===== src/rtl/mem_arb_pkg.sv =====
// Shared types for the fetch/data memory port arbiter.
// Request/response layouts match the memCtrl and dResp bundles.
package mem_arb_pkg;

   localparam logic [1:0] MEMOP_NONE  = 2'b00;
   localparam logic [1:0] MEMOP_LOAD  = 2'b01;
   localparam logic [1:0] MEMOP_STORE = 2'b10;

   localparam logic [1:0] FAULT_NONE       = 2'b00;
   localparam logic [1:0] FAULT_MISALIGNED = 2'b01;
   localparam logic [1:0] FAULT_TIMEOUT    = 2'b11;

   typedef enum logic [1:0] {
      ST_IDLE,
      ST_ISSUE,
      ST_WAIT,
      ST_RESP
   } arb_state_t;

   typedef enum logic {
      OWN_DATA,
      OWN_FETCH
   } arb_owner_t;

   typedef struct packed {
      logic [1:0]  op;
      logic [7:0]  mask;
      logic [63:0] addr;
      logic [63:0] wdata;
   } mem_req_t;

   typedef struct packed {
      logic [63:0] data;
      logic [1:0]  fault;
   } mem_resp_t;

   function automatic logic [31:0] pick_word(
      input logic [63:0] d,
      input logic        hi
   );
      return hi ? d[63:32] : d[31:0];
   endfunction

endpackage


===== src/rtl/mem_arb_priority.sv =====
// Winner selection between fetch and data, with a streak counter
// that hands the port to a waiting fetch after a run of data grants.
module mem_arb_priority
   import mem_arb_pkg::*;
#(
   parameter int MAX_DATA_STREAK = 4
) (
   input  logic CLK,
   input  logic RESET,
   input  logic i_grant_en,
   input  logic i_fetch_valid,
   input  logic i_data_valid,
   output logic o_grant_fetch,
   output logic o_grant_data
);

   localparam int SW = $clog2(MAX_DATA_STREAK + 1);
   localparam logic [SW-1:0] STREAK_MAX = SW'(MAX_DATA_STREAK);

   logic [SW-1:0] r_streak;
   logic          w_force_fetch;

   always_comb begin
      w_force_fetch = (r_streak == STREAK_MAX) && i_fetch_valid;
      o_grant_data  = i_grant_en && i_data_valid && !w_force_fetch;
      o_grant_fetch = i_grant_en && i_fetch_valid && !o_grant_data;
   end

   // The streak only measures data grants made while fetch is waiting.
   always_ff @(posedge CLK) begin
      if (!RESET) begin
         r_streak <= '0;
      end else if (o_grant_fetch || !i_fetch_valid) begin
         r_streak <= '0;
      end else if (o_grant_data && (r_streak != STREAK_MAX)) begin
         r_streak <= r_streak + 1'b1;
      end
   end

endmodule


===== src/rtl/mem_port_arbiter.sv =====
// Shares one single-ported memory between instruction fetch and data
// access; one transaction in flight, local misalign/timeout faults.
module mem_port_arbiter
   import mem_arb_pkg::*;
#(
   parameter int MAX_DATA_STREAK = 4,
   parameter int TIMEOUT_CYCLES  = 255
) (
   input  logic        CLK,
   input  logic        RESET,
   input  logic        i_req_valid,
   output logic        i_req_ready,
   input  logic [63:0] i_req_addr,
   output logic        i_resp_valid,
   output logic [31:0] i_resp_instr,
   output logic [1:0]  i_resp_fault,
   input  logic        d_req_valid,
   output logic        d_req_ready,
   input  logic [1:0]  d_req_op,
   input  logic [7:0]  d_req_mask,
   input  logic [63:0] d_req_addr,
   input  logic [63:0] d_req_wdata,
   output logic        d_resp_valid,
   output logic [63:0] d_resp_data,
   output logic [1:0]  d_resp_fault,
   output logic        mem_req_valid,
   input  logic        mem_req_ready,
   output logic [1:0]  mem_req_op,
   output logic [7:0]  mem_req_mask,
   output logic [63:0] mem_req_addr,
   output logic [63:0] mem_req_wdata,
   input  logic        mem_resp_valid,
   input  logic [63:0] mem_resp_data,
   input  logic [1:0]  mem_resp_fault,
   output logic        err_unexpected_resp
);

   localparam int TW = $clog2(TIMEOUT_CYCLES + 1);
   localparam logic [TW-1:0] T_LIMIT = TW'(TIMEOUT_CYCLES);

   arb_state_t    r_state;
   arb_state_t    w_state_nxt;
   arb_owner_t    r_owner;
   arb_owner_t    w_owner_nxt;
   mem_req_t      r_req;
   mem_req_t      w_req_nxt;
   mem_resp_t     r_resp;
   mem_resp_t     w_resp_nxt;
   logic          r_pc2;
   logic          w_pc2_nxt;
   logic [TW-1:0] r_tcnt;
   logic [TW-1:0] w_tcnt_nxt;
   logic [TW-1:0] w_tcnt_inc;
   logic          r_err;
   logic          w_err_nxt;

   logic w_idle;
   logic w_issue;
   logic w_resp;
   logic w_gnt_f;
   logic w_gnt_d;

   assign w_idle  = RESET && (r_state == ST_IDLE);
   assign w_issue = RESET && (r_state == ST_ISSUE);
   assign w_resp  = RESET && (r_state == ST_RESP);

   mem_arb_priority #(
      .MAX_DATA_STREAK(MAX_DATA_STREAK)
   ) u_prio (
      .CLK           (CLK),
      .RESET         (RESET),
      .i_grant_en    (w_idle),
      .i_fetch_valid (i_req_valid),
      .i_data_valid  (d_req_valid),
      .o_grant_fetch (w_gnt_f),
      .o_grant_data  (w_gnt_d)
   );

   always_comb begin
      w_state_nxt = r_state;
      w_owner_nxt = r_owner;
      w_req_nxt   = r_req;
      w_resp_nxt  = r_resp;
      w_pc2_nxt   = r_pc2;
      w_tcnt_nxt  = r_tcnt;
      w_err_nxt   = r_err;
      w_tcnt_inc  = r_tcnt + 1'b1;

      unique case (r_state)
         ST_IDLE: begin
            if (mem_resp_valid) begin
               w_err_nxt = 1'b1;
            end
            if (w_gnt_d) begin
               w_owner_nxt = OWN_DATA;
               w_req_nxt   = '{op: d_req_op, mask: d_req_mask,
                               addr: d_req_addr, wdata: d_req_wdata};
               w_state_nxt = ST_ISSUE;
            end else if (w_gnt_f) begin
               w_owner_nxt = OWN_FETCH;
               w_pc2_nxt   = i_req_addr[2];
               w_req_nxt   = '{op: MEMOP_LOAD, mask: 8'hFF,
                               addr: {i_req_addr[63:3], 3'b000},
                               wdata: 64'd0};
               // A misaligned PC never reaches the RAM.
               if (i_req_addr[1:0] != 2'b00) begin
                  w_resp_nxt  = '{data: 64'd0, fault: FAULT_MISALIGNED};
                  w_state_nxt = ST_RESP;
               end else begin
                  w_state_nxt = ST_ISSUE;
               end
            end
         end
         ST_ISSUE: begin
            if (mem_req_ready) begin
               w_tcnt_nxt = '0;
               if (mem_resp_valid) begin
                  w_resp_nxt  = '{data: mem_resp_data, fault: mem_resp_fault};
                  w_state_nxt = ST_RESP;
               end else begin
                  w_state_nxt = ST_WAIT;
               end
            end else if (mem_resp_valid) begin
               w_err_nxt = 1'b1;
            end
         end
         ST_WAIT: begin
            if (mem_resp_valid) begin
               w_resp_nxt  = '{data: mem_resp_data, fault: mem_resp_fault};
               w_state_nxt = ST_RESP;
            end else begin
               w_tcnt_nxt = w_tcnt_inc;
               if (w_tcnt_inc == T_LIMIT) begin
                  w_resp_nxt  = '{data: 64'd0, fault: FAULT_TIMEOUT};
                  w_state_nxt = ST_RESP;
               end
            end
         end
         ST_RESP: begin
            w_state_nxt = ST_IDLE;
         end
         default: begin
            w_state_nxt = ST_IDLE;
         end
      endcase
   end

   always_ff @(posedge CLK) begin
      if (!RESET) begin
         r_state <= ST_IDLE;
         r_owner <= OWN_DATA;
         r_req   <= '0;
         r_resp  <= '0;
         r_pc2   <= 1'b0;
         r_tcnt  <= '0;
         r_err   <= 1'b0;
      end else begin
         r_state <= w_state_nxt;
         r_owner <= w_owner_nxt;
         r_req   <= w_req_nxt;
         r_resp  <= w_resp_nxt;
         r_pc2   <= w_pc2_nxt;
         r_tcnt  <= w_tcnt_nxt;
         r_err   <= w_err_nxt;
      end
   end

   // Outputs are forced quiet while reset is held.
   assign i_req_ready = w_gnt_f;
   assign d_req_ready = w_gnt_d;

   assign mem_req_valid = w_issue;
   assign mem_req_op    = w_issue ? r_req.op    : 2'b00;
   assign mem_req_mask  = w_issue ? r_req.mask  : 8'h00;
   assign mem_req_addr  = w_issue ? r_req.addr  : 64'd0;
   assign mem_req_wdata = w_issue ? r_req.wdata : 64'd0;

   assign i_resp_valid = w_resp && (r_owner == OWN_FETCH);
   assign i_resp_instr = i_resp_valid ? pick_word(r_resp.data, r_pc2) : 32'd0;
   assign i_resp_fault = i_resp_valid ? r_resp.fault : 2'b00;

   assign d_resp_valid = w_resp && (r_owner == OWN_DATA);
   assign d_resp_data  = d_resp_valid ? r_resp.data  : 64'd0;
   assign d_resp_fault = d_resp_valid ? r_resp.fault : 2'b00;

   assign err_unexpected_resp = RESET && r_err;

endmodule


===== config.mk =====
export PLATFORM = asap7
export DESIGN_NAME = mem_port_arbiter
export DESIGN_NICKNAME = d
export VERILOG_FILES = /design/src/rtl/mem_arb_pkg.sv /design/src/rtl/mem_arb_priority.sv /design/src/rtl/mem_port_arbiter.sv
export SDC_FILE = /design/constraint.sdc
export NUM_CORES = 1
export LEC_CHECK = 0
export ABC_AREA = 0
export ABC_CLOCK_PERIOD_IN_PS = 340
export BUFFER_PORTS_ARGS = -buffer_cell BUFx2_ASAP7_75t_R
export CORE_MARGIN = 1
export CORE_UTILIZATION = 40
export CORNER = TC
export CTS_CLUSTER_DIAMETER = 5
export CTS_CLUSTER_SIZE = 10
export DETAILED_ROUTE_END_ITERATION = 8
export PLACE_DENSITY = 0.68
export SKIP_CTS_REPAIR_TIMING = 1
export SLEW_MARGIN = 25
export SYNTH_ARGS = -nofsm -noshare
export SYNTH_HDL_FRONTEND = slang
export SYNTH_SLANG_ARGS = --single-unit

===== constraint.sdc =====
# times in ps, capacitances in fF
create_clock -name CLK -period 340 [get_ports CLK]
set_input_delay 34 -clock CLK [delete_from_list [all_inputs] [get_ports CLK]]
set_output_delay 34 -clock CLK [all_outputs]
set_load 0.5 [all_outputs]

===== asap7_excerpts/config.mk =====
# Some lines of asap7/config.mk
# The design's config.mk overrides what is set with ?=.
export DONT_USE_CELLS          = *x1p*_ASAP7* *xp*_ASAP7*
export DONT_USE_CELLS          += SDF* ICG*
export IO_PLACER_H             ?= M4
export IO_PLACER_V             ?= M5
export MIN_ROUTING_LAYER       ?= M2
export MIN_CLK_ROUTING_LAYER   ?= M4
export MAX_ROUTING_LAYER       ?= M7

===== asap7_excerpts/tech.lef =====
# Some lines of asap7/lef/asap7_tech_1x_201209.lef
LAYER M2
  TYPE ROUTING ;
  DIRECTION HORIZONTAL ;
  WIDTH 0.018 ;
  PITCH 0.045 0.036 ;
END M2
LAYER M3
  TYPE ROUTING ;
  DIRECTION VERTICAL ;
  PITCH 0.036 ;
  WIDTH 0.018 ;
END M3
LAYER M4
  TYPE ROUTING ;
  DIRECTION HORIZONTAL ;
  PITCH 0.048 ;
  WIDTH 0.024 ;
END M4
LAYER M5
  TYPE ROUTING ;
  DIRECTION VERTICAL ;
  PITCH 0.048 ;
  WIDTH 0.024 ;
END M5
LAYER M6
  TYPE ROUTING ;
  DIRECTION HORIZONTAL ;
  PITCH 0.064 ;
  WIDTH 0.032 ;
END M6
LAYER M7
  TYPE ROUTING ;
  DIRECTION VERTICAL ;
  PITCH 0.064 ;
  WIDTH 0.032 ;
  TYPE ROUTING ;
  DIRECTION VERTICAL ;
END M7
# Some lines of asap7/lef/asap7sc7p5t_28_R_1x_220121a.lef
SITE asap7sc7p5t
  CLASS CORE ;
  SIZE 0.054 BY 0.270 ;
END asap7sc7p5t

===== asap7_excerpts/setRC.tcl =====
# Some lines of asap7/setRC.tcl
# kohm/um and fF/um, for estimates until the routed wires are extracted.
set_layer_rc -layer M2 -resistance 4.62311E-02 -capacitance 1.84542E-01
set_layer_rc -layer M3 -resistance 3.63251E-02 -capacitance 1.53955E-01
set_layer_rc -layer M4 -resistance 2.03083E-02 -capacitance 1.89434E-01
set_layer_rc -layer M5 -resistance 1.93005E-02 -capacitance 1.71593E-01
set_layer_rc -layer M6 -resistance 1.18619E-02 -capacitance 1.76146E-01
set_layer_rc -layer M7 -resistance 1.25311E-02 -capacitance 1.47030E-01
set_wire_rc -signal -resistance 3.23151E-02 -capacitance 1.73323E-01
set_wire_rc -clock -resistance 5.13971E-02 -capacitance 1.44549E-01

===== asap7_excerpts/cells.lib =====
/* An excerpt, not the whole library; the values are those that the flow read. Cells: for some kinds
   of gate, the type with the most total area after synthesis of the first run. It also covers part
   of the worst setup path after layout of the first run. Some of that path's arcs have their delay
   table, in full. Units and nominal conditions, the same in each file, are given once. Everything
   else is left out. */
/* asap7/lib/NLDM/asap7sc7p5t_INVBUF_RVT_TT_nldm_220122.lib.gz */
library (asap7sc7p5t_INVBUF_RVT_TT_nldm_211120) {
  delay_model : table_lookup;
  capacitive_load_unit (1,ff);
  leakage_power_unit : "1pW";
  time_unit : "1ps";
  voltage_unit : "1V";
  nom_temperature : 25;
  nom_voltage : 0.7;
  operating_conditions (PVT_0P7V_25C) {
    process : 1;
    temperature : 25;
    voltage : 0.7;
  }
  lu_table_template (delay_template_7x7_x1) {
    variable_1 : input_net_transition;
    variable_2 : total_output_net_capacitance;
  }
  cell (BUFx6f_ASAP7_75t_R) {
    area : 0.1458;
    pin (Y) {
      direction : output;
      function : "A";
      timing () {
        related_pin : "A";
        timing_sense : positive_unate;
        timing_type : combinational;
        cell_fall (delay_template_7x7_x1) {
          index_1 ("5, 10, 20, 40, 80, 160, 320");
          index_2 ("2.88, 5.76, 11.52, 23.04, 46.08, 92.16, 184.32");
          values ( \
            "15.8558, 18.1043, 21.8641, 28.5753, 41.4033, 66.7055, 117.228", \
            "17.6858, 19.9362, 23.7036, 30.4251, 43.2495, 68.5685, 119.083", \
            "21.2604, 23.4789, 27.2467, 33.9522, 46.7578, 72.028, 122.543", \
            "27.2737, 29.6023, 33.501, 40.2615, 53.0502, 78.4474, 128.971", \
            "35.5785, 38.1133, 42.1747, 49.1103, 61.9839, 87.2891, 137.748", \
            "46.8189, 49.6562, 54.0969, 61.3466, 74.2953, 99.6163, 150.213", \
            "62.2754, 65.5446, 70.569, 78.3292, 91.6669, 116.761, 167" \
          );
        }
      }
    }
    pin (A) {
      direction : input;
      capacitance : 1.20287;
    }
  }
}
/* asap7/lib/NLDM/asap7sc7p5t_OA_RVT_TT_nldm_211120.lib.gz */
library (asap7sc7p5t_OA_RVT_TT_nldm_211120) {
  cell (OA211x2_ASAP7_75t_R) {
    area : 0.11664;
    leakage_power () {
      value : 158.446;
    }
    pin (Y) {
      direction : output;
      function : "(A1 * B * C) + (A2 * B * C)";
    }
    pin (A1) {
      direction : input;
      capacitance : 0.488092;
    }
    pin (A2) {
      direction : input;
      capacitance : 0.516908;
    }
    pin (B) {
      direction : input;
      capacitance : 0.393812;
    }
    pin (C) {
      direction : input;
      capacitance : 0.404454;
    }
  }
}
/* asap7/lib/NLDM/asap7sc7p5t_SEQ_RVT_TT_nldm_220123.lib */
library (asap7sc7p5t_SEQ_RVT_TT_nldm_220123) {
  lu_table_template (delay_template_7x7) {
    variable_1 : input_net_transition;
    variable_2 : total_output_net_capacitance;
  }
  cell (DFFHQNx1_ASAP7_75t_R) {
    area : 0.2916;
    leakage_power () {
      value : 229.737;
    }
    pin (QN) {
      direction : output;
      function : "IQN";
      timing () {
        related_pin : "CLK";
        timing_sense : non_unate;
        timing_type : rising_edge;
        cell_fall (delay_template_7x7) {
          index_1 ("5, 10, 20, 40, 80, 160, 320");
          index_2 ("0.72, 1.44, 2.88, 5.76, 11.52, 23.04, 46.08");
          values ( \
            "45.3965, 50.6291, 58.9449, 71.3712, 92.0028, 130.155, 205.035", \
            "47.1353, 52.3665, 60.6831, 73.1098, 93.7363, 131.906, 206.78", \
            "50.4067, 55.6394, 63.9543, 76.3841, 97.0178, 135.181, 210.049", \
            "56.0443, 61.2689, 69.5821, 82.014, 102.663, 140.816, 215.688", \
            "63.7522, 69.0054, 77.3232, 89.7627, 110.403, 148.556, 223.446", \
            "74.2208, 79.4393, 87.7537, 100.194, 120.85, 159.017, 233.905", \
            "88.24, 93.4425, 101.744, 114.199, 134.848, 173.039, 247.907" \
          );
        }
      }
    }
    pin (CLK) {
      direction : input;
      capacitance : 0.474736;
    }
    pin (D) {
      direction : input;
      capacitance : 0.558822;
    }
    ff (IQN,IQNN) {
      clocked_on : "CLK";
      next_state : "!D";
    }
  }
}
/* asap7/lib/NLDM/asap7sc7p5t_SIMPLE_RVT_TT_nldm_211120.lib.gz */
library (asap7sc7p5t_SIMPLE_RVT_TT_nldm_211120) {
  lu_table_template (delay_template_7x7_x1) {
    variable_1 : input_net_transition;
    variable_2 : total_output_net_capacitance;
  }
  cell (NOR2x1_ASAP7_75t_R) {
    area : 0.08748;
    leakage_power () {
      value : 82.0628;
    }
    pin (Y) {
      direction : output;
      function : "(!A * !B)";
      timing () {
        related_pin : "B";
        timing_sense : negative_unate;
        timing_type : combinational;
        cell_rise (delay_template_7x7_x1) {
          index_1 ("5, 10, 20, 40, 80, 160, 320");
          index_2 ("0.72, 1.44, 2.88, 5.76, 11.52, 23.04, 46.08");
          values ( \
            "8.21993, 11.1629, 16.8677, 28.0452, 50.4656, 95.2178, 184.709", \
            "9.71345, 12.7294, 18.3724, 29.6078, 52.0548, 96.8005, 186.4", \
            "12.2779, 15.8252, 21.623, 32.8967, 55.2697, 99.886, 189.438", \
            "15.6756, 20.4139, 27.8606, 39.4473, 61.8779, 106.531, 195.971", \
            "19.9003, 26.358, 36.3008, 51.8688, 75.5422, 120.47, 208.914", \
            "25.2662, 33.8815, 47.4124, 68.0857, 99.8104, 147.629, 237.408", \
            "31.9081, 43.0836, 61.2083, 89.1961, 132.093, 195.567, 292.277" \
          );
        }
      }
    }
    pin (A) {
      direction : input;
      capacitance : 1.00136;
    }
    pin (B) {
      direction : input;
      capacitance : 1.01718;
    }
  }
}

Use of the excerpt's cells after synthesis of the first run

Instances and area:

| cell                          | number | total area (sq um) |
|---|---|---|
| DFFHQNx1                      | 220    | 64.152 |
| NOR2x1                        | 211    | 18.458 |
| OA211x2                       | 130    | 15.163 |
| BUFx6f                        | 9      | 1.312 |
| types not in the excerpt (20) | 775    | 72.492 |
| all cells                     | 1345   | 171.577 |

Cell delays on the worst setup path of the routed design of the first run

Extracted parasitics: loads include the wires, and delays are computed at the effective capacitance, not at the whole load.

Path type: register -> output
Clock arrival at the launching flip-flop: 98.3 ps

Arc by arc:

| cell     | timing arc | edge in and out | input wire delay (ps) | slew at the input (ps) | load (fF) | arc delay (ps) | arrival at the output (ps) |
|---|---|---|---|---|---|---|---|
| DFFHQNx1 | CLK to QN  | rise to fall    | 0.0                   | 15.4                   | 3.83      | 66.4           | 164.7 |
| BUFx6f   | A to Y     | fall to fall    | 0.3                   | 42.3                   | 4.56      | 28.8           | 193.8 |
| OR3x2    | C to Y     | fall to fall    | 0.6                   | 11.9                   | 2.63      | 39.9           | 234.2 |
| BUFx6f   | A to Y     | fall to fall    | 0.2                   | 18.9                   | 15.83     | 25.9           | 260.3 |
| BUFx8    | A to Y     | fall to fall    | 4.8                   | 29.8                   | 11.87     | 37.1           | 302.1 |
| NOR2x1   | B to Y     | fall to rise    | 1.5                   | 20.0                   | 0.84      | 12.9           | 316.5 |
| BUFx2    | A to Y     | rise to rise    | 0.1                   | 14.9                   | 0.98      | 19.5           | 336.0 |

Arrival: 336.2 ps
Required time: 306.0 ps
Path slack: -30.2 ps

==> impl_metrics.tcl, run 1 <==
set metrics [dict create \
    reg2reg_slack_ps -10 \
    dieHeight_um 22.71 \
    leakage_uw 0.2612 \
    grt-ovfl-total 0 \
    finalNetCount 2527 \
    seqCellArea_um2 64.17 \
    yosys.area_share.adder_pct 0 \
    wl_m2_mm 1.774 \
    synth-compound-area-share_pct 29.04 \
    synthXorXnorAreaFrac_pct 0.1869 \
    synthDistinctLibCells 24 \
    critPathLaunchType "flip-flop" \
    portBuffers 517 \
    power_uw 2436 \
    status "finished, violations left" \
    gr-usage-m4_pct 7.251 \
    drive_gt1_share_pct 61.29 \
    max_freq_mhz 2701 \
    place_congestion 0.5903 \
    first_pass_iters 4 \
    setup_viol 245 \
    drc 0 \
    wl_m4_um 869 \
    h-tree-depth 2 \
    yosysWarnings 1 \
    syn_avg_cell_area_um2 0.1276 \
    hpwlAfterDp_mm 3.608 \
    ir_drop_mv 3.626 \
    grt_util_m2_pct 23.26 \
    finalWirelength_mm 5.546 \
    holdWs_ps -37.27 \
    clkTransAtPathRegs_ps 15 \
    diodes 0 \
    die_x_um 22.71 \
    synth_seq_area_share_pct 37.39 \
    timing_hold_violations_final 121 \
    cp-end-kind "output port" \
    io_pins 518 \
    tightestPinTransition_ps 261.8 \
    violations "negative hold slack, negative setup slack" \
    r2r_cells 7 \
    core-area_um2 424.4 \
    relSlewSlack_pct 18.18 \
    cap_violations 0 \
    power_density_nw_per_um2 9394 \
    ys_ff_latch 220 \
    synth_comb_area_leader "compound AO/OA/AOI/OAI gates" \
    grt_pass1_wl_mm 7.302 \
    ant_nets 0 \
    crit_start "r_state[0]$_SDFFE_PN0P_" \
    period_share_pct 108.9 \
    dr_wl_m3_mm 2.525 \
    cts_tree "done" \
    setup_ws_ps -30.18 \
    cts_root_buf "BUFx4" \
    min_from "d_req_addr[61]" \
    r2r_start "r_tcnt[6]$_SDFFE_PN0P_" \
    die_area_um2 515.7 \
    crit-reg2reg-capture "r_resp[58]$_SDFFE_PN0P_" \
    cp.arrival_ps 336 \
    cts_num_sinks 220 \
    clock_skew_ps 8.297 \
    grtUsageTotal_pct 11.09 \
    wl_per_cell_um 2.284 \
    grt_pass1_vias 13671 \
    hp-class "in -> reg" \
    synth-simple-area-share_pct 22.22 \
    area_growth_pct 51.16 \
    busiest_layer "M2" \
    endpoint "mem_req_addr[54]" \
    synth_fp_nets 1619 \
    m3_usage_pct 19.13 \
    netlist_area_um2 171.6 \
    viasPerCell 6.880 \
    numCtsBuffers 37 \
    clock_latency_ps 98 \
    num_vias 16705 \
    worstSetupPathType "reg -> out" \
    synth_cells 1345 \
    fillerInstances 1938 \
    multiInputGateArea_um2 90.86 \
    finalCriticalPeriod_ps 370.2 \
    worstHoldPathCells 2 \
    required_ps 306 \
    cp_max_fo 7 \
    drt_first_iter_violations 541 \
    rsz0062_at_grt "true" \
    drv_slew 0 \
    row_count 76 \
    initial_core_util_pct 40.43 \
    grt_max_degree 133 \
    clk_path_buf_depth 3 \
]
-- report_power, final --
group          switching, µW  internal, µW
clock                    337           537
combinational            307           311
sequential              61.9           883
total                    706          1730
-- state kept, by name, summed over array words and instances (netlist names) --
name and flops:
r_state 2, r_err 1, r_owner 1, r_pc2 1
r_tcnt 8, u_prio.r_streak 3, r_resp 66, r_req 138
-- routing by layer --
| layer | vias up | part of all wire (%) |
|---|---|---|
| M1 | 6434 | - |
| M2 | 8494 | 32 |
| M3 | 1412 | 46 |
| M4 | 363 | 16 |
| M5 | 2 | 6.8 |
| M6 | 0 | 0 |
| M7 | - | 0 |
-- cells by family after synthesis --
group | Yosys count
and+or+nand+nor | 433
AOI/OAI and AO/OA | 356
buffers and inverters | 334
DFF | 220
xor gates and xnor gates | 2
-- cell usage after synthesis --
master,instances,area [µm²]
AOI21x1,17,1.983
AO31x2,64,14.93
AND2x2,77,6.736
NOR2x1,211,18.46
AND3x1,57,4.986
BUFx6f,9,1.312
OAI21x1,2,0.2333
OR2x2,2,0.1750
OR3x1,24,2.100
BUFx2,124,9.040
AO21x1,20,1.750
DFFHQNx1,220,64.15
AO32x2,1,0.1312
AO32x1,70,8.165
XOR2x2,2,0.3208
NAND2x1,51,4.461
OR5x1,6,0.6998
OA21x2,4,0.4082
AND4x1,2,0.2041
OR4x1,3,0.3062
AO221x1,47,6.853
OA211x2,130,15.16
OA31x2,1,0.2187
INVx1,201,8.792
-- stage by stage --
stage	util, %	area [µm²]	TNS (ps)	cells	worst slack (ps)
global route	61.11	259.4	-9382	2428	-47.31
finish	61.11	259.4	-5507	2428	-30.18
detailed placement	49.20	208.8	0	1923	10.12
floorplan	-	171.6	0	1345	24.35
global placement	49.20	208.8	0	1923	11.90
CTS	51.67	219.3	-12409	1985	-76.68
-- layout by cell type, fill, tap and decap left out, drive strengths merged --
cell / synthesis / routed
OA211: 130 / 130
OR2: 2 / 2
XOR2: 2 / 2
OA31: 1 / 1
AOI21: 17 / 17
AO31: 64 / 64
DFFHQN: 220 / 220
OA21: 4 / 4
OR5: 6 / 6
AO32: 71 / 71
AND2: 77 / 77
CKINVDC: 0 / 2
AO21: 20 / 20
OR4: 3 / 3
NOR2: 211 / 211
AND3: 57 / 57
OR3: 24 / 24
BUF: 133 / 1052
AO221: 47 / 47
OAI21: 2 / 2
INV: 201 / 211
AND4: 2 / 2
NAND2: 51 / 51
-- critical path, stage by stage (launching register included) --
cell      delay [ps]
DFFHQNx1          66
BUFx6f            29
OR3x2             40
BUFx6f            26
BUFx8             37
NOR2x1            13
BUFx2             19
-- area by class of cell --
cell class              count  share of cell area, %
repair buffers           1001                  31.04
multi-input cells         791                  35.03
clock buffers              51                  3.491
inverters                 201                  3.418
well taps                 152                  1.709
repair inverters            1                0.01686
flip-flops and latches    220                  24.74
clock inverters            11                 0.5509
-- worst min-delay path by stage --
stage | end | slack [ps]
floorplan | r_resp[2]$_SDFFE_PN0P_ | 39
global placement | r_pc2$_SDFFE_PN0P_ | 55
detailed placement | r_pc2$_SDFFE_PN0P_ | 55
CTS | r_resp[62]$_SDFFE_PN0P_ | -51
global route | r_req[125]$_SDFFE_PN0P_ | -47
finish | r_req[125]$_SDFFE_PN0P_ | -37
Power figures use the tool's default switching activity.
==> run 2, diff against run 1 <==
Settings changed: TNS_END_PERCENT set to 30.
==> run 2 against run 1 <==
Effect of this change: clock power is essentially flat; largest power group unchanged; combinational power shrank 2%; the run still ends with negative hold slack, negative setup slack unresolved; cell area shrank 1.7%; routed wire length shrank 2.0%; worst hold slack gained 14 ps; clock skew shrank 0.21 ps; global-route usage is the same; sequential share of layout area grew 0.44 points; utilization shrank 1.1 points.
==> impl_metrics.tcl, run 2 (synthesis gave the netlist of run 1 again) <==
set metrics [dict create \
    postPlaceCellArea_um2 208.8 \
    drv_slew 0 \
    holdWs_ps -23.72 \
    ant_nets 0 \
    drive_gt1_share_pct 60.33 \
    finalCriticalPeriod_ps 372.8 \
    clock_latency_ps 98 \
    initial_core_util_pct 40.43 \
    leakage_uw 0.2510 \
    slowest_stage "DFFHQNx1" \
    core-area_um2 424.4 \
    clk_path_buf_depth 3 \
    grtUsageTotal_pct 11.09 \
    first_pass_iters 6 \
    path_delay_family "buffers and inverters" \
    setup_viol 241 \
    crit_chain "BUFx6f, OR4x2, BUFx12, NOR2x1, BUFx2" \
    numCtsBuffers 37 \
    portBuffers 517 \
    worstSetupPathType "reg -> out" \
    grt_pass1_vias 13671 \
    row_count 76 \
    viasPerCell 6.864 \
    timing_hold_violations_final 148 \
    drc 0 \
    hpwlAfterDp_mm 3.608 \
    finalWirelength_mm 5.433 \
    grt-ovfl-total 0 \
    required_ps 306 \
    drt_first_iter_violations 465 \
    power_density_nw_per_um2 9513 \
    diodes 0 \
    cts_num_sinks 220 \
    relSlewSlack_pct 12.85 \
    cp.arrival_ps 339 \
    crit-reg2reg-capture "r_resp[0]$_SDFFE_PN0P_" \
    fin_area_um2 254.9 \
    period_share_pct 109.6 \
    area_growth_pct 48.54 \
    cp_max_fo 19 \
    clock_skew_ps 8.087 \
    cts_root_buf "BUFx4" \
    finalNetCount 2502 \
    r2r_start "r_tcnt[6]$_SDFFE_PN0P_" \
    violations "negative hold slack, negative setup slack" \
    reg.largest.list "r_req x138, r_resp x66, r_tcnt x8" \
    status "finished, violations left" \
    critPathLaunchType "flip-flop" \
    worstHoldPathCells 3 \
    dieHeight_um 22.71 \
    rsz0062_at_grt "true" \
    max_freq_mhz 2683 \
    reg2reg_slack_ps 1 \
    io_pins 518 \
    hold_end "r_req[58]$_SDFFE_PN0P_" \
    layout_common_cells "BUFx2, DFFHQNx1, INVx1" \
    die_x_um 22.71 \
    slowest_delay_ps 66 \
    min_from "d_req_wdata[58]" \
    clkTransAtPathRegs_ps 15 \
    wl_per_cell_um 2.261 \
    cts_tree "done" \
    r2r_cells 6 \
    cap_violations 0 \
    die_area_um2 515.7 \
    crit_buf_inv 3 \
    power_uw 2424 \
    h-tree-depth 2 \
    hp-class "in -> reg" \
    largest_register_ffs 138 \
    grt_pass1_wl_mm 7.302 \
    num_vias 16495 \
    place_congestion 0.5903 \
    cp-end-kind "output port" \
    grt_max_degree 133 \
    ir_drop_mv 3.898 \
    largest-register "r_req" \
    tightestPinTransition_ps 278.9 \
    final_common_cell "BUFx2" \
    setup_ws_ps -32.78 \
]
## run 2: layer usage
metal	routed length, µm	vias to the layer above	track usage [%]
M7	1	-	0
M6	0	2	0
M5	388	2	5.685
M4	837	351	7.251
M3	2465	1371	19.13
M2	1740	8385	23.26
M1	-	6384	-
## run 2: where the power goes
group          internal, µW  total (µW)  leakage (µW)  switching (µW)
registers               883         943        0.0489            60.1
clock network           537         875        0.0138             338
logic                   304         607         0.188             303
## run 2: worst max path at each step
stage / start / to / slack [ps] / cells past startpoint
global route: r_state[0]$_SDFFE_PN0P_ / mem_req_addr[37] / -48 / 6
floorplan: r_tcnt[1]$_SDFFE_PN0P_ / r_resp[25]$_SDFFE_PN0P_ / 24 / 7
CTS: r_state[0]$_SDFFE_PN0P_ / mem_req_addr[37] / -77 / 5
global placement: r_tcnt[6]$_SDFFE_PN0P_ / r_resp[0]$_SDFFE_PN0P_ / 12 / 6
detailed placement: r_tcnt[6]$_SDFFE_PN0P_ / r_resp[0]$_SDFFE_PN0P_ / 10 / 6
finish: r_state[0]$_SDFFE_PN0P_ / d_resp_data[37] / -33 / 5
## run 2: through the flow
| stage | cells | worst slack (ps) | setup TNS, ps | util (%) | hold WS, ps |
|---|---|---|---|---|---|
| finish | 2403 | -32.78 | -5684 | 60.05 | -23.72 |
| global route | 2403 | -47.67 | -9602 | 60.05 | -32.32 |
| CTS | 1985 | -76.68 | -12409 | 51.67 | -51.03 |
| detailed placement | 1923 | 10.12 | 0 | 49.20 | 54.97 |
| global placement | 1923 | 11.90 | 0 | 49.20 | 54.85 |
| floorplan | 1345 | 24.35 | 0 | - | 39.31 |
## run 2: cell type report
type                            count  area (µm²)
Multi-Input combinational cell    791       90.15
Timing Repair Buffer              977       76.73
Inverter                          201       8.894
Clock buffer                       51       9.054
Tap cell                          152       4.432
Clock inverter                     11       1.429
Fill cell                        1979       169.5
Sequential cell                   220       64.17
## run 2: worst min-delay path, cell delays in order
cell and delay, ps:
BUFx2 15, AO32x1 21, AND2x2 18
==> run 3, diff against run 2 <==
==> constraint.sdc (replaced) <==
# times in ps, capacitances in fF
create_clock -name CLK -period 340 [get_ports CLK]
set_input_delay 0 -clock CLK [delete_from_list [all_inputs] [get_ports CLK]]
set_output_delay 0 -clock CLK [all_outputs]
set_load 0.5 [all_outputs]
==> run 3 against run 2 <==
Effect of this change: the run still ends with negative hold slack, negative setup slack unresolved; via count fell by 1.0%; first-iteration DRC count fell by 12%; total power fell by 2.8%; worst hold slack got worse by 46 ps; count of clock-buffer cells in the layout did not move; flip-flop and latch count did not move; highest routed layer is now M5.
==> impl_metrics.tcl, run 3 (synthesis gave the netlist of run 1 again) <==
set metrics [dict create \
    clock_latency_ps 96 \
    rsz0062_at_grt "true" \
    final_common_cell "BUFx2" \
    seqPwrFrac_pct 39.8 \
    tightestPinTransition_ps 184.2 \
    period_share_pct 102.4 \
    ir_drop_mv 3.789 \
    crit-reg2reg-capture "r_resp[13]$_SDFFE_PN0P_" \
    holdWs_ps -69.66 \
    relSlewSlack_pct 42.42 \
    setup_tns_ps -57.48 \
    cp.arrival_ps 427 \
    drv_slew 0 \
    path_delay_family "simple AND/OR/NAND/NOR gates" \
    numCtsBuffers 36 \
    io_pins 518 \
    slowest_stage "DFFHQNx1" \
    crit_start "r_tcnt[2]$_SDFFE_PN0P_" \
    reg.largest.list "r_req x138, r_resp x66, r_tcnt x8" \
    pwr-share-clk_pct 35.3 \
    drt_first_iter_violations 410 \
    cts_root_buf "BUFx4" \
    die_area_um2 515.7 \
    drive_gt1_share_pct 58.94 \
    core-area_um2 424.4 \
    row_count 76 \
    switching_share_pct 28.91 \
    power_uw 2356 \
    internal_power_uw 1674 \
    die_x_um 22.71 \
    clk_path_buf_depth 3 \
    hp-class "in -> reg" \
    worstSetupPathType "reg -> reg" \
    hpwlAfterDp_mm 3.570 \
    worstSetupPathDepth 6 \
    portBuffers 517 \
    layout_common_cells "BUFx2, DFFHQNx1, NOR2x1" \
    power_density_nw_per_um2 9389 \
    p_sw_uw 680.9 \
    dieHeight_um 22.71 \
    pwr-share-comb_pct 24.9 \
    max_freq_mhz 2872 \
    wl_per_cell_um 2.263 \
    finalCriticalPeriod_ps 348.2 \
    endpoint "r_resp[13]$_SDFFE_PN0P_" \
    drc 0 \
    cap_violations 0 \
    area_growth_pct 46.22 \
    finalNetCount 2494 \
    first_pass_iters 4 \
    cp-end-kind "flip-flop" \
    largest_register_ffs 138 \
    cts_num_sinks 220 \
    cts_tree "done" \
    h-tree-depth 2 \
    finalWirelength_mm 5.419 \
    largest-register "r_req" \
    clock_skew_ps 6.848 \
    diodes 0 \
    grtUsageTotal_pct 11.06 \
    r2r_cells 6 \
    viasPerCell 6.818 \
    clkTransAtPathRegs_ps 15 \
    reg2reg_slack_ps -8 \
    setup_ws_ps -8.218 \
    violations "negative hold slack, negative setup slack" \
    cp_max_fo 53 \
    r2r_start "r_tcnt[2]$_SDFFE_PN0P_" \
    grt_pass1_wl_mm 7.253 \
    crit_buf_inv 1 \
    status "finished, violations left" \
    crit_chain "OR4x1, OR5x1, AO32x2, NOR2x1, BUFx24, AO31x2" \
    leakage_uw 0.2450 \
    slowest_delay_ps 63 \
    place_congestion 0.5816 \
    grt_pass1_vias 13671 \
    num_vias 16328 \
    critPathLaunchType "flip-flop" \
    timing_hold_violations_final 186 \
    required_ps 419 \
    grt-ovfl-total 0 \
    setup_viol 17 \
    grt_max_degree 113 \
    initial_core_util_pct 40.43 \
    ant_nets 0 \
]
==> run 3: changes by cell type in the layout (fill, tap and decap cells not counted), sizes merged <==
cell,previous run,this run
BUF,1028,1021
INV,210,209
==> run 3: cell type report <==
class                           instances  area, µm²
Clock buffer                           51      8.573
Clock inverter                         10      1.371
Fill cell                            1966      173.5
Inverter                              201      8.821
Multi-Input combinational cell        791      88.56
Sequential cell                       220      64.17
Tap cell                              152      4.432
Timing Repair Buffer                  970      74.96
==> run 3: worst min path at each step <==
stage	start	to	slack (ps)	depth (start not counted)
final	d_req_addr[17]	r_req[81]$_SDFFE_PN0P_	-70	2
after global routing	d_req_addr[42]	r_req[106]$_SDFFE_PN0P_	-79	2
after CTS	mem_resp_data[56]	r_resp[58]$_SDFFE_PN0P_	-82	2
after detailed placement	i_req_addr[2]	r_pc2$_SDFFE_PN0P_	21	2
after global placement	i_req_addr[2]	r_pc2$_SDFFE_PN0P_	21	2
after floorplan	mem_resp_data[0]	r_resp[2]$_SDFFE_PN0P_	5	1
==> run 3: per-stage QoR <==
stage	util (%)	cells	instance area, µm²	setup WS (ps)
after floorplan	-	1345	171.6	24.35
after global placement	48.97	1915	207.8	8.615
after detailed placement	48.97	1915	207.8	7.304
after CTS	51.31	1976	217.8	-29.40
after global routing	59.11	2395	250.9	-10.12
final	59.11	2395	250.9	-8.218
==> run 3: layer usage <==
metal / GRT usage, % / vias up / routed length (µm)
M6: 0 / 0 / 0
M5: 5.472 / 0 / 367
M1: - / 6368 / -
M7: 0 / - / 0
M4: 7.525 / 347 / 815
M3: 19.18 / 1285 / 2438
M2: 22.96 / 8328 / 1797
==> run 3: power groups by stage <==
stage / combinational [µW] / sequential, µW / clock (µW)
finish: 586 / 937 / 833
global route: 612 / 940 / 869
CTS: 474 / 936 / 838
detailed placement: 472 / 960 / 0
global placement: 469 / 959 / 0
floorplan: 378 / 954 / 0
